<file path="config.mk">
export PLATFORM = ihp-sg13g2
export DESIGN_NAME = vlt_lq_accum
export DESIGN_NICKNAME = d
export VERILOG_FILES = /design/src/rtl/vlt_lq_accum.sv
export SDC_FILE = /design/constraint.sdc
export NUM_CORES = 1
export LEC_CHECK = 0
export ABC_AREA = 1
export BUFFER_PORTS_ARGS = -buffer_cell sg13g2_buf_1
export CORE_MARGIN = 35
export CORE_UTILIZATION = 60
export DETAILED_ROUTE_END_ITERATION = 6
export GPL_TIMING_DRIVEN = 0
export PLACE_DENSITY = 0.82
export SETUP_SLACK_MARGIN = 0.05
export SYNTH_ARGS = -nofsm -noshare
export SYNTH_HDL_FRONTEND = slang
export SYNTH_SLANG_ARGS = --single-unit
</file>
<file path="constraint.sdc">
create_clock -name clk_i -period 3.3 [get_ports clk_i]
set_clock_uncertainty 0.2 [all_clocks]
set_input_delay 0.33 -clock clk_i [delete_from_list [all_inputs] [get_ports clk_i]]
set_output_delay 0.33 -clock clk_i [all_outputs]
set_load 0.05 [all_outputs]
</file>
<file path="src/rtl/vlt_lq_accum.sv">
// ---------------------------------------------------------------------------
// vlt_lq_accum
//
// Load-queue vulnerability accumulator. Each load-queue deallocation event
// brings two shift amounts (each with an enable) and the residency duration
// of the entry. The weighted residency
//     (duration << shift1) + (duration << shift2)
// is formed in a registered stage (S1). It is then added into a saturating
// interval accumulator (S2), and an event counter is advanced alongside it.
// A valid/ack dump handshake takes an atomic snapshot of the running totals
// and clears them. Accumulation keeps running while a snapshot is pending.
//
// Parameters:
//   ACC_W  accumulator / dump width (>= 26)
//   CNT_W  event counter width
//
// Ports:
//   clk_i        clock, all state on the rising edge
//   rst_ni       asynchronous active-low reset
//   ev_v_i       deallocation event valid (at most one per cycle)
//   shift1_i     first shift amount;  shift1_v_i enables the term
//   shift2_i     second shift amount; shift2_v_i enables the term
//   duration_i   residency in cycles (modulo 1024)
//   dump_req_i   level-sampled snapshot request
//   dump_ack_i   consumer accepts the pending snapshot
//   dump_v_o     snapshot valid, held until acked
//   dump_acc_o   snapshot weighted-residency total
//   dump_cnt_o   snapshot event count
//   dump_sat_o   snapshot interval saturated (acc or cnt)
//   busy_o       snapshot pending (same as dump_v_o)
// ---------------------------------------------------------------------------
module vlt_lq_accum #(
    parameter int ACC_W = 48,
    parameter int CNT_W = 32
) (
    input  logic             clk_i,
    input  logic             rst_ni,
    input  logic             ev_v_i,
    input  logic [3:0]       shift1_i,
    input  logic             shift1_v_i,
    input  logic [3:0]       shift2_i,
    input  logic             shift2_v_i,
    input  logic [9:0]       duration_i,
    input  logic             dump_req_i,
    input  logic             dump_ack_i,
    output logic             dump_v_o,
    output logic [ACC_W-1:0] dump_acc_o,
    output logic [CNT_W-1:0] dump_cnt_o,
    output logic             dump_sat_o,
    output logic             busy_o
);

    localparam logic [0:0] ST_IDLE = 1'b0;
    localparam logic [0:0] ST_PEND = 1'b1;

    localparam logic [ACC_W-1:0] ACC_ONES = {ACC_W{1'b1}};
    localparam logic [CNT_W-1:0] CNT_ONES = {CNT_W{1'b1}};

    // S1 pipeline register
    logic             s1_v_q,  s1_v_d;
    logic [25:0]      s1_w_q,  s1_w_d;
    logic [25:0]      term1_s, term2_s;

    // S2 interval state
    logic [ACC_W-1:0] acc_q,   acc_d;
    logic [CNT_W-1:0] cnt_q,   cnt_d;
    logic             sat_q,   sat_d;

    // Dump FSM and snapshot registers
    logic [0:0]       st_q,    st_d;
    logic [ACC_W-1:0] dump_acc_q, dump_acc_d;
    logic [CNT_W-1:0] dump_cnt_q, dump_cnt_d;
    logic             dump_sat_q, dump_sat_d;

    // Saturating next-interval values, shared by accumulate and snapshot paths
    logic [ACC_W-1:0] acc_add_s;
    logic [ACC_W:0]   acc_sum_s;
    logic             acc_ovf_s;
    logic [ACC_W-1:0] acc_next_s;
    logic             cnt_ovf_s;
    logic [CNT_W-1:0] cnt_next_s;
    logic             sat_next_s;
    logic             take_s;

    // S1 weight: each term is at most 10+15 = 25 bits, the sum fits in 26.
    always_comb begin
        term1_s = 26'd0;
        term2_s = 26'd0;
        if (shift1_v_i) begin
            term1_s = {16'd0, duration_i} << shift1_i;
        end else begin
            term1_s = 26'd0;
        end
        if (shift2_v_i) begin
            term2_s = {16'd0, duration_i} << shift2_i;
        end else begin
            term2_s = 26'd0;
        end
        s1_v_d = ev_v_i;
        s1_w_d = term1_s + term2_s;
    end

    // S2 saturating add of the completing S1 event; counts zero-weight events too.
    always_comb begin
        if (s1_v_q) begin
            acc_add_s = ACC_W'(s1_w_q);
        end else begin
            acc_add_s = {ACC_W{1'b0}};
        end
        acc_sum_s  = {1'b0, acc_q} + {1'b0, acc_add_s};
        acc_ovf_s  = acc_sum_s[ACC_W];
        acc_next_s = acc_ovf_s ? ACC_ONES : acc_sum_s[ACC_W-1:0];
        cnt_ovf_s  = s1_v_q && (cnt_q == CNT_ONES);
        if (s1_v_q && !cnt_ovf_s) begin
            cnt_next_s = cnt_q + CNT_W'(1'b1);
        end else begin
            cnt_next_s = cnt_q;
        end
        sat_next_s = sat_q | acc_ovf_s | cnt_ovf_s;
    end

    // Dump FSM: a taken request snapshots the totals including the S2 event
    // completing on the same edge, and restarts the interval from zero.
    always_comb begin
        take_s     = 1'b0;
        st_d       = st_q;
        acc_d      = acc_next_s;
        cnt_d      = cnt_next_s;
        sat_d      = sat_next_s;
        dump_acc_d = dump_acc_q;
        dump_cnt_d = dump_cnt_q;
        dump_sat_d = dump_sat_q;
        case (st_q)
            ST_IDLE: begin
                if (dump_req_i) begin
                    take_s     = 1'b1;
                    st_d       = ST_PEND;
                    dump_acc_d = acc_next_s;
                    dump_cnt_d = cnt_next_s;
                    dump_sat_d = sat_next_s;
                    acc_d      = {ACC_W{1'b0}};
                    cnt_d      = {CNT_W{1'b0}};
                    sat_d      = 1'b0;
                end else begin
                    st_d = ST_IDLE;
                end
            end
            ST_PEND: begin
                // A request on the ack edge is not taken; it is seen from IDLE.
                if (dump_ack_i) begin
                    st_d = ST_IDLE;
                end else begin
                    st_d = ST_PEND;
                end
            end
            default: begin
                st_d = ST_IDLE;
            end
        endcase
    end

    // State registers; reset discards any in-flight snapshot.
    always_ff @(posedge clk_i or negedge rst_ni) begin
        if (!rst_ni) begin
            s1_v_q     <= 1'b0;
            s1_w_q     <= 26'd0;
            acc_q      <= {ACC_W{1'b0}};
            cnt_q      <= {CNT_W{1'b0}};
            sat_q      <= 1'b0;
            st_q       <= ST_IDLE;
            dump_acc_q <= {ACC_W{1'b0}};
            dump_cnt_q <= {CNT_W{1'b0}};
            dump_sat_q <= 1'b0;
        end else begin
            s1_v_q     <= s1_v_d;
            s1_w_q     <= s1_w_d;
            acc_q      <= acc_d;
            cnt_q      <= cnt_d;
            sat_q      <= sat_d;
            st_q       <= st_d;
            dump_acc_q <= dump_acc_d;
            dump_cnt_q <= dump_cnt_d;
            dump_sat_q <= dump_sat_d;
        end
    end

    assign dump_v_o   = (st_q == ST_PEND);
    assign busy_o     = (st_q == ST_PEND);
    assign dump_acc_o = dump_acc_q;
    assign dump_cnt_o = dump_cnt_q;
    assign dump_sat_o = dump_sat_q;

endmodule

</file>
* Yosys cells after proc, flatten, opt, wreduce, memory -nomap -nowiden
Cells that the tools add are included.
Storage, ports and cells: register bits after elaboration 190, input port bits 25, output and inout bits 83
Cells by class: reduce and logical (&&, ||, !) cells 4, shift-type cells 2, equal/unequal tests 1, bitwise operators 3, muxes and demuxes 14, add/subtract/negate cells 3
Operators with widths (count):
- 48-bit 2-to-1 mux | 3
- 32-bit 2-to-1 mux | 3
- 26-bit 2-to-1 mux | 3
- 10-bit by 4-bit left shift with 26-bit output | 2
- 48-bit by 48-bit adder with 49-bit output | 1
- 32-bit by 1-bit adder with 32-bit output (second input constant) | 1
- 32-bit == test (second input constant) | 1
- 26-bit adder | 1
- 1-bit 2-to-1 mux | 4
- 1-bit logical AND | 2
- 1-bit bitwise OR | 2
- 1-bit one-hot mux with 2 select lines | 1
- 2-bit AND reduction | 1
- 1-bit logical NOT | 1
- 1-bit NOT | 1

* Longest topological paths before layout
Gate-level depths: netlist (run 1).
depth in word-level cells 7, gate-level depth with buffers 31, gate-level depth less buffers 30

* Least setup slack after synthesis (run 1)
Ideal clock, no wire load.
kind input to register, start point input port shift2_i[0], end point register s1_w_q[16], data arrival time 2.189 ns, setup slack 0.784 ns, buffers on the path 2, setup time 0.127 ns, stages on the path 18, data required time 2.973 ns, path through buf_4 > buf_8 > o21ai_1 > and3_1 > nand2_1 > nor3_1 > a21oi_1 > o21ai_1 > a21o_1 > a21oi_1 > inv_1 > nand3_1 > o21ai_1 > a21oi_1 > inv_1 > a21oi_1 > o21ai_1 > xnor2_1
On the way: longest elaborated chain between the ends 3
Ends and longest elaborated chain:
- start, declared | RTL line 41 | input logic [3:0] shift2_i,
- 10-bit by 4-bit left shift with 26-bit output | RTL line 95 | term2_s = {16'd0, duration_i} << shift2_i;
- 26-bit 2-to-1 mux | RTL line 94 | if (shift2_v_i) begin
- 26-bit adder | RTL line 100 | s1_w_d = term1_s + term2_s;
- net s1_w_d[16] | RTL line 61 | logic [25:0] s1_w_q, s1_w_d;
- end signal, assigned | RTL line 176 | s1_w_q <= s1_w_d;
- end, declared | RTL line 61
The timed path passes the listed nets, and every way through them passes these cells. A chain may end at the register's enable or synchronous reset.

* Worst setup path in the final report (run 1)
start point register s1_v_q, end point register dump_acc_q[39] (netlist: dump_acc_o[39])
On the way: longest elaborated chain between the ends 3
Ends and longest elaborated chain:
- start, declared | RTL line 60 | logic s1_v_q, s1_v_d;
- start signal, assigned | RTL line 175 | s1_v_q <= s1_v_d;
- 26-bit 2-to-1 mux | RTL line 105 | if (s1_v_q) begin
- 48-bit by 48-bit adder with 49-bit output | RTL line 110 | acc_sum_s = {1'b0, acc_q} + {1'b0, acc_add_s};
- 48-bit 2-to-1 mux | RTL line 112 | acc_next_s = acc_ovf_s ? ACC_ONES : acc_sum_s[ACC_W-1:0];
- end signal, assigned | RTL line 171 | dump_acc_q <= {ACC_W{1'b0}};
- end signal, assigned | RTL line 181 | dump_acc_q <= dump_acc_d;
- end, declared | RTL line 71 | logic [ACC_W-1:0] dump_acc_q, dump_acc_d;
Every way passes these cells.

==> metrics list, run 1 <==
- Run status: complete, but fails checks
- Failing checks: max-fanout violations
- DPL Wire Length: 34.2 mm
- Number of clock sinks: 190
* Largest stage delay, worst path: roughly 0.21 ns
- Unrepaired setup endpoints after global routing: no
- IR analysis of the VDD net gives a maximum drop of 0.00654 V.
- Post-place instance area: 21400 sq um
* Cell row count: 47
- Final critical-path setup slack: 0.305 ns
- Subtracting the final worst setup slack from the clock period gives 2.99 ns.
- Y dimension of the die: 253 microns
- TritonCTS built the clock tree.
* Number of nets in the finished design: ~1700
- Clock-pin slew was measured on the worst setup and hold paths at 0.03 ns.
- Post-route worst hold slack: 0.0911 ns
- The first routing iteration left 606 violations.
- For the worst setup path, the data required time is 3.36 ns.
* Most used DFF post-synth: sg13g2_dfrbpq_1
- GRT Residual Overflow: 0
- The design received a total of 0 well taps at floorplan.
- Headroom to the max-slew limit came out at 88.2%.
* Placer Congestion: 0.525
* # diodes: 0
* Cell type with the highest aggregate area in the netlist: sg13g2_dfrbpq_1
* # setup viols final: 0
* Synthesized netlist net count: ~1400
* H-Tree Level Count: 5
- Post-route setup TNS: 0 ns
- Cell internal power was estimated by the tool at 5.37 mW.
- The routed design uses 2.21 mm of Metal4 wire.
- Critical path peak fanout: 8
- Mean cell area of the mapped netlist: 14.5 sq um
- Die area: 63900 sq um
- The layout has 1490 filler cells.
- Share of the clock period used by the worst path after layout: 90.8%
- The finished cells cover 23000 sq um.
- The number of max-fanout violations in the final report is 1.
- Remaining design rule violation count: 0
- Number of unique standard cell types used by synthesis: 34
* Cell area after synthesis: 20000 sq um
* Type of the worst min-delay path: register to register
- In this run the static leakage power is 730 nW.
* Metal2 routed wirelength after detailed routing: ~22 mm
- Largest buffer count on any clock path: 3
- The number of antenna violations at the first check in global routing came to 0.
- The first detailed-routing pass ran for 5 iterations.
* Maximum number of pins on one net before global-route repair: 17
- Counting instances in the post-synthesis netlist gives the leading cell types as sg13g2_nand2_1 (191), sg13g2_dfrbpq_1 (190), sg13g2_a21oi_1 (155), sg13g2_nor2_1 (150), sg13g2_inv_1 (144).
- Before CTS, the worst setup slack after placement is -0.185 ns.
- Hold Violations, Final: 0
- Sequential area share after synthesis: between 40 and 50%
- For this run, the top clock speed supported by timing is about 0.33 GHz.
* Initial core utilization: 61.8%
* Most numerous cell on the critical path: sg13g2_nand2_2
- For this run, the share of the core covered by cells in the final layout is 71.1%.
* Total length of routed wires: roughly 42 mm
- Global routing used under 10% of the available tracks across all layers.
- Proportion of netlist area held by the largest area contributor: 46.5%
- Vias per std cell: 6.18
- After synthesis, the cell types taking the most area are sg13g2_dfrbpq_1 (46%), sg13g2_a21oi_1 (7.0%), sg13g2_nand2_1 (6.9%).
- Wire segments on Metal3 add up to 18.2 mm in the final route.
- Die width: 253 microns
* Total via count in the routed design: about 10000
- Synthesis-to-finish area growth: 15.1%
- Max-cap check violation count: 0
* Power share of the sequential group: roughly half
- Number of global-route vias before repair: 9696
* Max-slew violation count: 0
* Slowest cell on the critical path: sg13g2_dfrbpq_2
- CP endpoint kind: register
- Switching power: roughly 1.7 mW
* Clock latency on the worst-skew pair: 0.37 ns
- Cells with a size suffix above 1 make up around 6.9% of the layout.
- The count of nets left with antenna violations once routing finished came out at 0.
- Clock tree synthesis inserted a total of 49 buffers.
* Routed wire length per instance: 26.1 microns
* Number of synthesized register bits: 190
- Synthesis produced 1377 cells.
- Core area: approximately 32000 sq um
* Wire length of the first global-routing pass: 65.1 mm
- Combinational cells account for 17.6% of the total power.
* I/O Pins: 108
- For this run, the number of Yosys warnings is 1.
- Worst Setup Path Type: register to register
- Type of origin of the critical path: register
- Most common cell in the synthesized netlist: sg13g2_nand2_1
- For the pin with the worst max-slew slack, the measured transition is 0.296 ns.
* Worst endpoint data arrival time: roughly 3.1 ns
- Port buffering added 103 buffers.
* Root Driver: sg13g2_buf_8
- The clock network is responsible for 30.5% of the overall power.
- Net switching is about a quarter of the power.
- Pwr/cell area: 306 nW/um^2
==> power groups by stage <==
stage	clock network, mW	logic (mW)	registers [mW]
after detailed placement	0	1.23	3.68
after global placement	0	1.18	3.72
after global routing	2.25	1.35	3.68
after floorplan	0	0.567	3.98
final	2.15	1.24	3.66
after CTS	2.16	1.25	3.66
==> logic make-up (layout without fill, tap and decap cells) <==
kind of cell / after synthesis / after routing / share of synthesized area (%)
AO/OA/AOI/OAI: 289 / 289 / 14.0
XOR/XNOR: 89 / 89 / 6.45
buffers and inverters: 207 / 456 / 7.21
flip-flops: 190 / 190 / 46.5
multiplexers: 21 / 21 / 1.90
AND/OR/NAND/NOR: 581 / 581 / 24.0
==> state kept, by name (all words and copies together), names as in the netlist <==
signal / count
dump_acc_o: 48
dump_cnt_o: 32
cnt_q: 32
sat_q: 1
s1_w_q: 26
busy_o: 1
s1_v_q: 1
dump_sat_o: 1
acc_q: 48
==> through the flow <==
stage	cells	power [mW]
2_1_floorplan	1377	4.54
3_3_place_gp	1480	4.89
3_5_place_dp	1566	4.92
4_1_cts	1620	7.06
5_1_grt	1626	7.28
6_report	1626	7.05
==> layer usage <==
layer	track usage, %	vias to the layer above	share of wire [%]
Metal3	13.2	381	43
Metal2	21.6	4559	52
Metal4	0.132	2	5.2
Metal5	0	-	0.0024
Metal1	-	5108	-
==> worst max-delay path: cells and delay by family (launching register included) <==
kind | cells | cell delay, ns
flops | 1 | 0.21
buf+inv | 7 | 0.65
simple gates | 23 | 1.61
compound gates | 2 | 0.19
==> cell usage in the layout, fill, tap and decap left out, drive strengths merged <==
master,Yosys,layout
nor3,38,38
nor2,153,153
nand3b,3,3
dfrbpq,190,190
mux2,21,21
xnor2,60,60
or2,1,1
nand4,8,8
nand3,44,44
dlygate4sd3,0,2
nand2,208,208
a21o,36,36
nand2b,53,53
and2,26,26
o21ai,81,81
and3,9,9
a22oi,14,14
a21oi,155,155
inv,148,150
nor4,6,6
buf,59,304
xor2,29,29
a221oi,3,3
nor2b,32,32
==> layout make-up <==
class | instances | area [sq um] | area share (%)
inverter | 148 | 813 | 3.53
sequential | 190 | 9310 | 40.4
multi-input combinational | 980 | 9280 | 40.3
timing repair buffer | 198 | 1490 | 6.46
clock inverter | 2 | 10.9 | 0.0472
buffer | 59 | 631 | 2.74
clock buffer | 49 | 1500 | 6.53
==> timing repair <==
item,in CTS,in global routing
hold buffers,2,0
setup endpoints to repair,41,80
setup buffers,1,6
gates cloned,0,0
hold endpoints to repair,2,0
resized for setup,5,9
pin swaps,1,5
==> path summary, 6_finish.rpt <==
path | from | endpoint | slack [ns] | cells after the start
min in group asynchronous | rst_ni | dump_cnt_o[26] | 0.19 | 2
hold / removal | dump_acc_o[25] | dump_acc_o[25] | 0.09 | 2
setup reg to reg | s1_v_q | dump_acc_o[39] | 0.31 | 32
setup / recovery | s1_v_q | dump_acc_o[39] | 0.31 | 32
hold reg to reg | dump_acc_o[25] | dump_acc_o[25] | 0.09 | 2
max in group asynchronous | rst_ni | s1_w_q[23] | 1.85 | 5
(Power assumes the default switching activity.)
==> run 2: changes to the inputs <==
Clock period 3.3 ns to 3 ns, I/O delays scaled along.
==> run 2 against run 1 <==
Against the previous run:
- the run still ends with max-fanout violations unresolved
- via count rose by 4.0%
- critical endpoint is now acc_q[39]
- combinational power rose by 15%
- routed wire length rose by 6.5%
- first-iteration DRC count rose by 18%
- critical path type unchanged
- sequential share of layout area fell by 1.5 points
- design area rose by 4.0%
- die area did not move
==> metrics list, run 2 (synthesis results as in run 1) <==
- The flow ran to the end, but the final reports show violations.
- Failing checks: max-fanout violations
- Setup violations remaining at the end of the flow were counted as 0.
- The largest single stage delay on the critical path is 0.20 ns.
- The tree built by TritonCTS fans out to 190 sinks.
- Slowest cell on the critical path: sg13g2_dfrbpq_2
- I/O Pins: approximately 110
- Slew at the pin with the worst max-slew slack: around 0.35 ns
- Summing all non-filler instances in the final layout gives an area of 24000 sq um.
- Highest achievable clock rate: 0.343 GHz
- Worst endpoint data arrival time: 2.95 ns
* DP Cell Count: 1566
* Number of max-fanout violations in the final report: 1
- Tapcell Cnt: 0
* Die width: 253 microns
* Number of nets in the finished design: 1681
- GRT Residual Overflow: 0
- The number of pins with negative max-slew slack in the final report came to 0.
- The worst setup path is launched from a register.
- During placement, the flow inserted port buffers numbering 103.
* Max-cap check violation count: 0
- Slew Limit Headroom: 85.9%
* Worst Setup Path Type: register to register
- Post-place instance area: 21400 sq um
- Number of global-route vias before repair: 9751
- The die is 253 microns tall.
- The final hold violation count came to 0.
- Slack of the worst reg-to-reg path: approximately 0.087 ns
- DPL Wire Length: 34.2 mm
- Core Util, Final: 73.9%
- Clock tree from TritonCTS: built
- The number of antenna violations at the first check in global routing came to 0.
* CP endpoint kind: register
- Type of the worst min-delay path: input port to register
- The later pin in the worst-skew pair is clocked with a latency of 0.37 ns.
- The smallest clock period supported by the final layout is computed as 2.91 ns.
- Entering global routing, the biggest net connects 17 pins.
- The count of cells in the finished layout, fillers not included, comes to ~1700.
- After detailed routing, the average wire length per cell comes to 27.3 microns.
- Initial drt markers: 713
- Before antenna repair, the detailed router went through 4 iterations.
* CTS clock-pin slew for the worst setup and hold paths: 0.03 ns
- After layout, the worst setup slack is 0.0868 ns.
- Leaving out fill and tap cells, the most frequent cell in the layout is sg13g2_buf_1.
- Largest buffer count on any clock path: 3
* Vias per std cell: about 6.3
* Number of buffers created by CTS: 49
* Synthesis-to-finish area growth: 19.6%
- The initial utilization of the core area, before any placement, comes to 61.8%.
- Total length of routed wires: 45.2 mm
- Remaining design rule violation count: 0
- Dividing total power by cell area gives a power density of 327 nW/um^2.
* Most frequent cells in the layout: sg13g2_buf_1 (242), sg13g2_dfrbpq_1 (188), sg13g2_nand2_1 (171)
- The number of antenna diodes in the final layout is 0.
* Share of the clock period used by the worst path after layout: 97.1%
* Cell row count: 47
- Minimum setup slack after placement: -0.485 ns
* ANT nets after route: 0
* CP Data Required Time: 3.04 ns
- At the end of routability-driven placement, the weighted congestion stood at 0.525.
* Total global routing track utilization: 8.54%
* H-Tree Level Count: 5
- The first global-routing pass estimated 65.4 mm of wire.
- Proportion of layout cells with a drive suffix above 1: 11.4%
- The floorplan step defined a core boundary enclosing 32400 sq um.
- Static leakage: 708 nW
- Maximum ir drop on the vdd rail: around 0.0056 V
- Die area: around 64000 sq um
- Critical path peak fanout: 5
- The cell that appears most often on the critical path is sg13g2_nand2_2.
- Setup repair after global routing could not meet its margin everywhere.
- Root Driver: sg13g2_buf_8
- Total via count in the routed design: 10500
## run 2: power by group
group / internal (mW) / switching [mW] / total (mW)
clock: 1.58 / 0.790 / 2.37
combinational: 0.424 / 0.996 / 1.42
sequential: 3.91 / 0.116 / 4.03
total: 5.92 / 1.90 / 7.82
## run 2: layout make-up
cell class,count,area (sq um)
multi-input cells,980,9550
flip-flops and latches,190,9310
fillers,1356,8450
repair buffers,228,1990
clock buffers,49,1500
inverters,148,816
plain buffers,59,762
clock inverters,2,10.9
## run 2: per-stage QoR
stage	setup TNS [ns]	hold slack, ns	total power, mW
final	0	0.0566	7.82
after floorplan	0	0.0845	5.00
after global routing	-1.06	0.0740	8.08
after global placement	-374.73	0.0812	5.38
after CTS	0	0.0558	7.78
after detailed placement	-20.50	0.0839	5.41
## run 2: critical path: cells and delay by family, from the launching register on
kind,cells,cell delay [ns]
xor gates and xnor gates,1,0.15
and+or+nand+nor,23,1.56
AOI/OAI and AO/OA,1,0.07
buffers and inverters,6,0.62
DFF,1,0.20
## run 2: final timing paths
check / cells past startpoint / from / endpoint
setup reg to reg: 31 / s1_v_q / acc_q[39]
hold / removal: 5 / shift1_i[3] / s1_w_q[2]
setup / recovery: 31 / s1_v_q / acc_q[39]
max in group asynchronous: 5 / rst_ni / s1_w_q[23]
hold reg to reg: 2 / dump_acc_o[23] / dump_acc_o[23]
min in group asynchronous: 2 / rst_ni / dump_cnt_o[26]
## run 2: layer usage
layer	share of wire, %	up-vias	wire (microns)	GRT usage (%)
Metal5	0.23	-	103	0
Metal4	7.5	14	3410	0.152
Metal3	42	506	18800	13.2
Metal2	51	4759	22900	21.7
Metal1	-	5171	-	-
## run 2: what timing repair did
item                                    CTS  global route
gates cloned                              0             0
pin swaps                                 5            22
gates resized for setup                  18            96
hold buffers                              2             0
setup buffers                             9            28
endpoints found under the setup margin   91           104
hold endpoints to repair                  2             0
==> run 3: changes to the inputs <==
Settings changed: ABC_CLOCK_PERIOD_IN_PS from default to 3000, CORE_MARGIN 35 to 22.
==> run 3 against run 2 <==
Against the previous run:
- utilization hardly changed
- critical path type unchanged
- the run ends with max-fanout violations, negative setup slack unresolved
- largest power group unchanged
- sequential share of layout area down 0.79 points
- hold slack got worse by 0.0017 ns
- design area grew 2.1%
- flip-flop and latch count unchanged
==> metrics list, run 3 (synthesis results as in run 1) <==
- Run status: complete, but fails checks
- The checks that failed: max-fanout violations, negative setup slack.
- Dividing total power by cell area gives a power density of 321 nW/um^2.
* Cell row count: 48
- Minimum setup slack after placement: -0.502 ns
* Synthesis-to-finish area growth: 22.1%
- Detailed Routing Iterations Pass 1: 5
* Slowest cell on the critical path: sg13g2_dfrbpq_2
* Clock latency on the worst-skew pair: approximately 0.37 ns
- Maximum number of pins on one net before global-route repair: 17
- Setup repair after global routing could not meet its margin everywhere.
* Number of clock sinks: 190
- Number of max-fanout violations in the final report: 1
- The die is 227 microns tall.
- Counting instances, the worst hold path has a depth of 5.
* Maximum ir drop on the vdd rail: 0.00654 V
- Critical path peak fanout: 4
- Total via count in the routed design: between 10000 and 15000
* Core Util, Final: 73.9%
- The final hold violation count is 0.
- Worst endpoint data arrival time: between 3 and 4 ns
- Slew at the pin with the worst max-slew slack: roughly 0.32 ns
- Final min period: ~3.1 ns
- Most frequent standard cell in the layout excluding fill and tap cells: sg13g2_buf_1
- The clock passes through at most 3 buffers.
* Worst Setup Path Type: register to register
- Clock tree synthesis selected as its root buffer the cell sg13g2_buf_8.
- After detailed routing, the total wire length is 46.4 mm.
- Highest achievable clock rate: 0.322 GHz
* Max-cap check violation count: 0
* Most frequent cells in the layout: sg13g2_buf_1 (285), sg13g2_dfrbpq_1 (187), sg13g2_nand2_1 (170)
- The final critical path takes up 103% of the cycle.
- In the routed layout, each cell is associated on average with a via count of around 6.3.
* # diodes: 0
* Slew Limit Headroom: between 80 and 90%
* Number of nets in the finished design: between 1500 and 2000
- The number of buffers and inverters on the critical path is 4.
- Most numerous cell on the critical path: sg13g2_nand2_2
* Tapcell Cnt: 0
* Type of the worst min-delay path: input port to register
* Wire length of the first global-routing pass: 64.5 mm
- The number of antenna violations at the first check in global routing came to 0.
- Number of cells on the critical path: 30
- The multi-input combinational cells in the finished layout cover a total of roughly 9700 sq um.
- The floorplan step defined a die boundary enclosing 51400 sq um.
- TritonCTS built the clock tree.
* Fillers: 1376
* DPL Wire Length: 32.3 mm
- CP Data Required Time: 3.06 ns
- CTS clock-pin slew for the worst setup and hold paths: 0.03 ns
- After detailed routing, the average wire length per cell comes to 27.3 microns.
* Number of buffers created by CTS: 49
* Placer Congestion: 0.517
- Reg2Reg Depth: 30
- Remaining design rule violation count: 0
* Cell family with the largest share of critical-path delay: simple AND/OR/NAND/NOR gates
* Proportion of layout cells with a drive suffix above 1: 12.3%
- The count of nets left with antenna violations once routing finished came out at 0.
* Initial core utilization: between 60% and 70%
- The number of pins with negative max-slew slack in the final report is 0.
- In this run the horizontal extent of the chip is 227 microns.
* Largest stage delay, worst path: 0.21 ns
* I/O Pins: 108
* # setup viols final: 45
- For this run, the total global-route usage over all layers was measured as 10.7%.
* H-Tree Level Count: 5
- In this run the standard cell core region covers approximately 33000 sq um.
- Port bufs: a little over 100
* Type of origin of the critical path: register
- Initial drt markers: 814
- GRT Residual Overflow: 0
- Number of global-route vias before repair: 9822
- Static leakage: 723 nW
- CP endpoint kind: register
* Sequential cell area: 9310 sq um
* Final critical-path setup slack: -0.101 ns
run 3: cell count changes in the layout (fill, tap and decap cells not counted), sizes merged:
cell / change
buf: +45
run 3: repair_timing:
item | 4_1_cts | 5_1_grt
resized for setup | 18 | 125
endpoints found under the hold margin | 2 | 0
setup endpoints to repair | 96 | 104
setup buffers | 49 | 49
pin swaps | 5 | 25
hold buffers | 2 | 0
run 3: where the power goes:
| group | switching (mW) | internal, mW |
|---|---|---|
| sequential | 0.132 | 3.91 |
| clock | 0.775 | 1.58 |
| combinational | 1.02 | 0.438 |
run 3: per-stage QoR:
| step | instance area [sq um] | hold slack (ns) | setup TNS, ns | instances | power, mW |
|---|---|---|---|---|---|
| 3_3_place_gp | 20800 | 0.0843 | -375.79 | 1480 | 5.37 |
| 6_report | 24500 | 0.0549 | -1.63 | 1701 | 7.86 |
| 2_1_floorplan | 20000 | 0.0845 | 0 | 1377 | 5.00 |
| 3_5_place_dp | 21400 | 0.0826 | -20.63 | 1566 | 5.39 |
| 5_1_grt | 24500 | 0.0506 | -12.34 | 1701 | 8.12 |
| 4_1_cts | 23300 | 0.0578 | 0 | 1662 | 7.74 |
run 3: cell type report:
cell class / count / share of cell area, %
timing repair buffer: 273 / 9.99
sequential: 190 / 38.1
buffer: 59 / 2.89
clock buffer: 49 / 6.15
clock inverter: 2 / 0.0445
multi-input combinational: 980 / 39.5
inverter: 148 / 3.34
run 3: final timing paths:
| check | start | slack, ns | end |
|---|---|---|---|
| min in group asynchronous | rst_ni | 0.17 | s1_w_q[15] |
| max in group asynchronous | rst_ni | 1.53 | dump_acc_o[36] |
| setup reg to reg | s1_v_q | -0.10 | dump_acc_o[43] |
| hold / removal | shift1_i[3] | 0.05 | s1_w_q[2] |
| setup / recovery | s1_v_q | -0.10 | dump_acc_o[43] |
| hold reg to reg | dump_cnt_o[0] | 0.10 | dump_cnt_o[0] |
run 3: routing by layer:
layer   up-vias  routed length [microns]  track usage, %
Metal1     5270                        -               -
Metal2     4916                    23400            27.5
Metal3      593                    18700            15.8
Metal4        4                     4290           0.841
Metal5        -                       26               0
run 3: worst register-to-register path, delay by kind of cell, from the launching register on:
| kind | cells | stage delay (ns) |
|---|---|---|
| xor+xnor | 1 | 0.16 |
| compound gates | 1 | 0.17 |
| simple gates | 24 | 1.84 |
| flops | 1 | 0.21 |
| buf+inv | 4 | 0.41 |
